File: src/rtl/spi_sck_edge_framer.sv
// SPI receive front end: pin synchronisers, sample-edge and CS_N edge strobes,
// bit counting, word boundaries and framing-error detection.
module spi_sck_edge_framer #(
  parameter int DW          = 16,
  parameter int SYNC_STAGES = 2,
  parameter int CPOL        = 0,
  parameter int CPHA        = 0,
  localparam int CW         = $clog2(DW)
) (
  input  logic          clk,
  input  logic          rst_n,
  input  logic          sck_i,
  input  logic          cs_n_i,
  input  logic          mosi_i,
  output logic          mosi_o,
  output logic          sck_sample_edge,
  output logic          cs_n_falling_edge,
  output logic          cs_n_rising_edge,
  output logic          word_valid,
  output logic [CW-1:0] bit_cnt,
  output logic          frame_err,
  output logic          busy
);

  localparam logic SCK_IDLE = (CPOL != 0);
  localparam logic SAMP_RISE = (CPOL == CPHA);
  localparam logic [CW-1:0] LAST = CW'(DW - 1);

  typedef enum logic {
    IDLE,
    ACTIVE
  } state_t;

  state_t state, state_d;

  logic [SYNC_STAGES-1:0] sck_s, cs_s, mosi_s;
  logic sck_h, cs_h, mosi_h;

  always_ff @(posedge clk or negedge rst_n) begin
    if (!rst_n) begin
      sck_s  <= {SYNC_STAGES{SCK_IDLE}};
      cs_s   <= {SYNC_STAGES{1'b1}};
      mosi_s <= '0;
      sck_h  <= SCK_IDLE;
      cs_h   <= 1'b1;
      mosi_h <= 1'b0;
    end else begin
      sck_s  <= {sck_s[SYNC_STAGES-2:0], sck_i};
      cs_s   <= {cs_s[SYNC_STAGES-2:0], cs_n_i};
      mosi_s <= {mosi_s[SYNC_STAGES-2:0], mosi_i};
      sck_h  <= sck_s[SYNC_STAGES-1];
      cs_h   <= cs_s[SYNC_STAGES-1];
      mosi_h <= mosi_s[SYNC_STAGES-1];
    end
  end

  logic sck_now, cs_now;
  logic samp, cs_fall, cs_rise;

  assign sck_now = sck_s[SYNC_STAGES-1];
  assign cs_now  = cs_s[SYNC_STAGES-1];
  assign samp    = SAMP_RISE ? (sck_now & ~sck_h)
                             : (~sck_now & sck_h);
  assign cs_fall = ~cs_now & cs_h;
  assign cs_rise = cs_now & ~cs_h;

  // Strobes are registered, so mosi_o uses the history flop to stay aligned.
  assign mosi_o = mosi_h;
  assign busy   = (state == ACTIVE);

  logic          samp_d, fall_d, rise_d;
  logic          wv_d, ferr_d;
  logic [CW-1:0] cnt_d;

  always_comb begin
    state_d = state;
    cnt_d   = bit_cnt;
    samp_d  = 1'b0;
    fall_d  = 1'b0;
    rise_d  = 1'b0;
    wv_d    = 1'b0;
    ferr_d  = 1'b0;
    unique case (state)
      IDLE: begin
        if (cs_fall) begin
          fall_d  = 1'b1;
          cnt_d   = '0;
          state_d = ACTIVE;
        end
      end
      ACTIVE: begin
        if (samp) begin
          samp_d = 1'b1;
          if (bit_cnt == LAST) begin
            wv_d  = 1'b1;
            cnt_d = '0;
          end else begin
            cnt_d = bit_cnt + CW'(1);
          end
        end
        // Frame end is judged on the count after any same-cycle sample.
        if (cs_rise) begin
          rise_d  = 1'b1;
          ferr_d  = (cnt_d != '0);
          state_d = IDLE;
        end
      end
      default: state_d = IDLE;
    endcase
  end

  always_ff @(posedge clk or negedge rst_n) begin
    if (!rst_n) begin
      state             <= IDLE;
      bit_cnt           <= '0;
      sck_sample_edge   <= 1'b0;
      cs_n_falling_edge <= 1'b0;
      cs_n_rising_edge  <= 1'b0;
      word_valid        <= 1'b0;
      frame_err         <= 1'b0;
    end else begin
      state             <= state_d;
      bit_cnt           <= cnt_d;
      sck_sample_edge   <= samp_d;
      cs_n_falling_edge <= fall_d;
      cs_n_rising_edge  <= rise_d;
      word_valid        <= wv_d;
      frame_err         <= ferr_d;
    end
  end

endmodule

File: config.mk
export PLATFORM = ihp-sg13g2
export DESIGN_NAME = spi_sck_edge_framer
export DESIGN_NICKNAME = d
export VERILOG_FILES = /design/src/rtl/spi_sck_edge_framer.sv
export SDC_FILE = /design/constraint.sdc
export NUM_CORES = 1
export LEC_CHECK = 0
export BUFFER_PORTS_ARGS = -buffer_cell sg13g2_buf_2
export CAP_MARGIN = 10
export CORE_AREA = 20 20 83 86
export DETAILED_ROUTE_END_ITERATION = 10
export DIE_AREA = 0 0 103 106
export PLACE_DENSITY = 0.65
export SKIP_CTS_REPAIR_TIMING = 1
export SYNTH_ARGS = -nofsm -noshare
export SYNTH_HDL_FRONTEND = slang
export SYNTH_SLANG_ARGS = --single-unit
File: constraint.sdc
create_clock -name clk -period 0.8 [get_ports clk]
set_clock_uncertainty 0.05 [all_clocks]
set_input_delay 0.16 -clock clk [delete_from_list [all_inputs] [get_ports clk]]
set_output_delay 0.16 -clock clk [all_outputs]
set_load 0.02 [all_outputs]
==> results of run 1 <==
-- power by group through the flow --
| stage | clock network [mW] | registers (mW) | logic (mW) |
|---|---|---|---|
| 2_1_floorplan | 0 | 1.57 | 0.110 |
| 3_3_place_gp | 0 | 1.51 | 0.323 |
| 3_5_place_dp | 0 | 1.51 | 0.336 |
| 4_1_cts | 0.371 | 1.49 | 0.337 |
| 5_1_grt | 0.408 | 1.53 | 0.443 |
| 6_report | 0.357 | 1.52 | 0.402 |
-- through the flow --
step           utilization (%)  instances  power (mW)  hold WS (ns)  worst slack (ns)
6_report                  43.1         86        2.28         0.138           0.00348
5_1_grt                   43.1         86        2.38         0.127           -0.0313
4_1_cts                   40.4         82        2.20      -0.00348           -0.0116
3_5_place_dp              38.7         74        1.85         0.135            0.0357
3_3_place_gp              38.7         74        1.84         0.134            0.0595
2_1_floorplan                -         53        1.68         0.134          -0.00781
-- placed cells by master (no fill, tap or decap), drive strengths merged --
cell type,count
nand3b,1
nand4,1
and2,2
or2,2
nand3,5
inv,4
and3,1
nor3,1
nor2b,2
nor2,2
buf,29
nand2,2
a22oi,1
a21oi,1
nor4,1
or4,2
o21ai,4
nand2b,2
dlygate4sd3,3
dfrbpq,19
xnor2,1
-- cell families after synthesis --
group                     Yosys count
and+or+nand+nor                    24
DFF                                19
AOI/OAI and AO/OA                   6
buffers and inverters               3
xor gates and xnor gates            1
-- path summary, 6_finish.rpt --
check | slack [ns] | endpoint | cells after the start | startpoint
max | 0.003 | bit_cnt[2] | 4 | bit_cnt[0]
min | 0.14 | busy | 1 | rst_n
max reg2reg | 0.003 | bit_cnt[2] | 4 | bit_cnt[0]
min reg2reg | 0.15 | sck_s[1] | 0 | sck_s[0]
max in group asynchronous | 0.39 | word_valid | 2 | rst_n
min in group clk | 0.15 | sck_s[1] | 0 | sck_s[0]
-- flip-flops by register name (all words and copies together) (netlist names) --
name               cells
busy                   1
cs_n_rising_edge       1
cs_s                   2
mosi_s                 2
cs_h                   1
sck_h                  1
sck_s                  2
bit_cnt                4
mosi_o                 1
frame_err              1
cs_n_falling_edge      1
word_valid             1
sck_sample_edge        1
-- layout make-up --
class,count,area share (%)
Clock buffer,7,3.68
Sequential cell,19,57.9
Timing Repair Buffer,25,17.7
Multi-Input combinational cell,31,19.3
Inverter,3,1.11
Clock inverter,1,0.334
-- routing by layer --
| metal | global-route usage [%] | share of wire (%) |
|---|---|---|
| Metal2 | 6.48 | 53 |
| Metal5 | 0 | 0 |
| Metal4 | 0 | 0 |
| Metal3 | 4.64 | 47 |
-- critical path: stages (launching register included) --
cell	delay (ns)
sg13g2_dfrbpq_2	0.21
sg13g2_nand3b_1	0.09
sg13g2_buf_4	0.11
sg13g2_or4_1	0.18
sg13g2_o21ai_1	0.04
==> flow_summary_export.csv, run 1 <==
group,metric,value,unit
status,status,"finished clean",
pwr,power.share.combinational,17.7,%
global_route,grt_first_pass_wirelength,3050,um
pwr,total_leakage_power,142,nW
yosys,yosys_most_used_dff,"sg13g2_dfrbpq_1",
finish,layout-drive-gt1-share,37.2,%
clock_network,cts_sinks,19,
timing,maxSlewHeadroom,93.6,%
pwr,p_sw_share,21.2,%
detailed_routing,detail_route.drc_violations,0,
die,die_width,103,um
yosys,main_combinational_cell_family_by_area_after_synthesis,"simple AND/OR/NAND/NOR gates",
min_path,holdCritPathClass,"in -> async",
yosys,yosys-mux-area-fraction,0,%
timing,total_negative_slack,0,ns
pwr,p_int,1.80,mW
clock_network,ctsRootBufferMaster,"sg13g2_buf_2",
die,ioPinCount,16,
clock_network,cts_max_level,2,
yosys,ys_types,19,
critical_path,timing.critical_path.fanout_max,7,
detailed_routing,drtPass1Iterations,2,
die,num_rows,16,
finish,nets,90,
yosys,gate_count_of_the_mapped_netlist,53,
pwr,power.share.clock,15.7,%
yosys,synth.cell_area,0.00125,mm2
detailed_routing,routed-via-count,476,
critical_path,timing.critical_path.required,0.82,ns
detailed_routing,metal4_wirelength,0,um
finish,multiInputGateArea,314,um2
yosys,synth-simple-area-share,18.6,%
pwr,power_share_of_the_sequential_group,66.7,%
finish,fillers,235,
finish,area.growth.synth_to_final,30.2,%
clock_network,clk_transition_reported_paths,0.07,ns
pwr,p_per_area,1400,mW/mm2
yosys,synth.ff_latch_count,19,
critical_path,kind_of_critical_path,"reg -> reg",
critical_path,crit_arrival,0.82,ns
yosys,post_synth_most_frequent_cells,"sg13g2_dfrbpq_1, sg13g2_nand3_1, sg13g2_o21ai_1, sg13g2_inv_1",
detailed_routing,wl,1970,um
detailed_routing,route.layer.metal2.wl,1040,um
global_route,grt_start_max_net_pins,9,
clock_network,cts_buffers,5,
yosys,yosys_top_cell_by_area,"sg13g2_dfrbpq_1",
die,die_area,0.0109,mm2
critical_path,endpoint_kind,"flip-flop",
timing,setup_violations,0,
timing,grt_setup_unrepaired,"true",
timing,period_share,99.6,%
finish,area.sequential,942,um2
yosys,synth.yosys.warnings,1,
run,cap_violations,0,
die,area_of_the_core,0.00377,mm2
detailed_routing,avgViaCountPerCell,5.53,
detailed_routing,wl_per_cell,22.9,um
timing,layout_min_cycle_time,0.797,ns
finish,layout.cell_area.non_filler,0.00163,mm2
pwr,power.switching,0.482,mW
timing,finalHoldViolations,0,
yosys,yosys-top-cells-area,"sg13g2_dfrbpq_1, sg13g2_nand3_1, sg13g2_o21ai_1, sg13g2_or4_1, sg13g2_and2_1",
pwr,ir_drop,5.00,mV
die,floorplan.die.height,106,um
die,tapCellCount,0,
place,postPlaceCellArea,0.00146,mm2
yosys,yosys.area.top_type_share,74.5,%
place,hpwl,1470,um
clock_network,clockBufferDepth,2,
yosys,synth_compound_area_share,4.50,%
timing,max_freq,1.26,GHz
clock_network,clock_latency,0.19,ns
timing,max_slew.worst_pin.slew,0.161,ns
global_route,grt_antenna_before_repair,0,
yosys,synth_area_per_cell,23.6,um2
die,initial_standard_cell_utilization_of_the_core,33.1,%
yosys,syn-num-nets,58,
timing,fanout_violations,0,
detailed_routing,ant_nets,0,
timing,report.final.slew_viol_count,0,
global_route,vias_in_the_first_global_route,461,
detailed_routing,metal3_length,931,um
place,routabilityCongestion,0.511,
finish,n_antenna_cell,0,
yosys,synth-xor-area-share,1.16,%
critical_path,setup.worst_path.start_class,"flip-flop",
yosys,dominant_cell_by_count_in_the_synthesized_netlist,"sg13g2_dfrbpq_1",
yosys,synth_sequential_area_ratio,74.5,%
place,port-buffer-count,15,
global_route,grt_usage,2.72,%
clock_network,cts_tree,"done",
detailed_routing,drt_iter0_drc,19,
global_route,grt_overflow,0,
No activity file was read; power rests on OpenSTA's default activity.
==> inputs of run 2 (changes only) <==
--- a/constraint.sdc
+++ b/constraint.sdc
@@ -3,3 +3,3 @@
 set_input_delay 0.16 -clock clk [delete_from_list [all_inputs] [get_ports clk]]
 set_output_delay 0.16 -clock clk [all_outputs]
-set_load 0.02 [all_outputs]
+set_load 0.05 [all_outputs]
==> run 2 against run 1 <==
Effect of this change:
- global-route usage is 0.12 points higher
- die area stayed put
- non-clock buffer count stayed put
- via count is 2.3% higher
- sequential power hardly changed
- core utilization is 0.38 points lower
- register-to-register slack hardly changed
- sequential share of layout area is 0.52 points higher
- final cell count is 1.2% lower
- fmax is 0.99% higher
- routed wire length is 2.4% lower
- critical path type unchanged
==> flow_summary_export.csv, run 2 (synthesized netlist as in run 1, its figures left out) <==
group,metric,value,unit
status,status,"finished clean",
die,die_width,103,um
critical_path,crit_arrival,0.81,ns
finish,area.growth.synth_to_final,29.0,%
detailed_routing,route.layer.metal2.wl,1010,um
timing,report.final.slew_viol_count,0,
detailed_routing,avgViaCountPerCell,5.73,
detailed_routing,drt_iter0_drc,17,
detailed_routing,wl,1920,um
timing,max_freq,1.27,GHz
place,routabilityCongestion,0.519,
pwr,p_sw_share,24.2,%
global_route,grt.metal2_usage,7.22,%
critical_path,cell_chain_of_the_critical_path,"buf_2 -> nor4_1 -> nand2b_1 -> and3_1",
detailed_routing,drtPass1Iterations,4,
timing,period_share,98.6,%
detailed_routing,wl_per_cell,22.6,um
critical_path,cpPeakStageDelay,0.20,ns
detailed_routing,routed-via-count,487,
timing,grt_setup_unrepaired,"true",
pwr,power.share.combinational,22.2,%
clock_network,cts_tree,"done",
detailed_routing,metal3_length,896,um
pwr,post-layout-total-power,2.38,mW
timing,fin_hold_ws,0.131,ns
finish,top_register,"bit_cnt",
finish,fillers,237,
place,hpwl,1420,um
timing,maxSlewHeadroom,93.4,%
die,area_of_the_core,0.00377,mm2
pwr,power.share.clock,13.9,%
global_route,grt_antenna_before_repair,0,
place,preCtsSetupSlack,0.0247,ns
global_route,grt_use_metal3,4.51,%
finish,nets,90,
pwr,power_share_of_the_sequential_group,63.9,%
timing,layout_min_cycle_time,0.789,ns
timing,max_slew.worst_pin.slew,0.167,ns
global_route,metal4_usage,0,%
global_route,grt_start_max_net_pins,9,
clock_network,cts_buffers,5,
global_route,grt_usage,2.83,%
critical_path,timing.critical_path.slowest_stage_cell,"sg13g2_dfrbpq_2",
critical_path,kind_of_critical_path,"reg -> reg",
detailed_routing,ant_nets,0,
die,initial_standard_cell_utilization_of_the_core,33.1,%
finish,area.sequential,942,um2
critical_path,timing.critical_path.fanout_max,3,
finish,commonest_non_fill_non_tap_cells_in_the_layout,"sg13g2_buf_2, sg13g2_dfrbpq_1, sg13g2_dfrbpq_2, sg13g2_nand3_1",
pwr,total_leakage_power,142,nW
pwr,ir_drop,8.14,mV
clock_network,cts_max_level,2,
finish,multiInputGateArea,308,um2
timing,postLayoutSetupSlackWorst,0.0112,ns
timing,setup_violations,0,
pwr,p_per_area,1470,mW/mm2
detailed_routing,metal4_wirelength,19,um
die,tapCellCount,0,
finish,layout-drive-gt1-share,36.5,%
timing,finalHoldViolations,0,
finish,layout_commonest_cell,"sg13g2_buf_2",
clock_network,clk_transition_reported_paths,0.06,ns
clock_network,ctsRootBufferMaster,"sg13g2_buf_2",
die,ioPinCount,16,
detailed_routing,detail_route.drc_violations,0,
pwr,power.switching,0.574,mW
min_path,holdCritPathClass,"in -> async",
global_route,grt_first_pass_wirelength,3150,um
critical_path,endpoint_kind,"flip-flop",
critical_path,setup.worst_path.start_class,"flip-flop",
global_route,vias_in_the_first_global_route,478,
finish,n_antenna_cell,0,
finish,largest_register_ffs,4,
clock_network,clockBufferDepth,2,
place,port-buffer-count,15,
die,die_area,0.0109,mm2
die,num_rows,16,
pwr,p_int,1.80,mW
timing,fanout_violations,0,
global_route,routing_layer_with_the_top_usage_in_global_route,"Metal2",
clock_network,cts_sinks,19,
clock_network,clock_latency,0.19,ns
run,cap_violations,0,
global_route,grt_overflow,0,
critical_path,timing.critical_path.required,0.83,ns
die,floorplan.die.height,106,um
run 2: final timing paths:
kind | from | endpoint | slack [ns] | cells past startpoint
max | bit_cnt[0] | frame_err | 0.01 | 4
min | rst_n | mosi_s[0] | 0.13 | 1
max reg2reg | bit_cnt[0] | frame_err | 0.01 | 4
min reg2reg | sck_s[0] | sck_s[1] | 0.15 | 0
max in group asynchronous | rst_n | word_valid | 0.37 | 2
min in group clk | sck_s[0] | sck_s[1] | 0.15 | 0
run 2: layout make-up:
class / instances / area share, %
flip-flops and latches: 19 / 58.4
clock inverters: 1 / 0.337
multi-input cells: 31 / 19.1
repair buffers: 25 / 17.9
inverters: 3 / 1.01
clock buffers: 6 / 3.26
run 2: critical path, delay by kind of cell, from the launching register on:
kind,cells,cell delay [ns]
buffers and inverters,1,0.09
flip-flops,1,0.20
AND/OR/NAND/NOR,3,0.34
run 2: power groups by stage:
stage	logic [mW]	clock network, mW	registers [mW]
global route	0.572	0.385	1.53
global placement	0.431	0	1.52
detailed placement	0.441	0	1.53
CTS	0.445	0.345	1.51
floorplan	0.110	0	1.68
finish	0.527	0.330	1.52
run 2: per-stage QoR:
step	instances	instance area, um2	util, %	TNS (ns)
global placement	74	1450	38.4	0
global route	85	1610	42.7	-0.189
CTS	81	1510	39.9	-0.0728
detailed placement	74	1450	38.4	0
finish	85	1610	42.7	0
floorplan	53	1260	-	-0.293
run 2: layer usage:
| metal | vias to the layer above | part of all wire [%] |
|---|---|---|
| Metal5 | - | 0 |
| Metal4 | 0 | 0.99 |
| Metal3 | 7 | 47 |
| Metal2 | 218 | 52 |
| Metal1 | 262 | - |
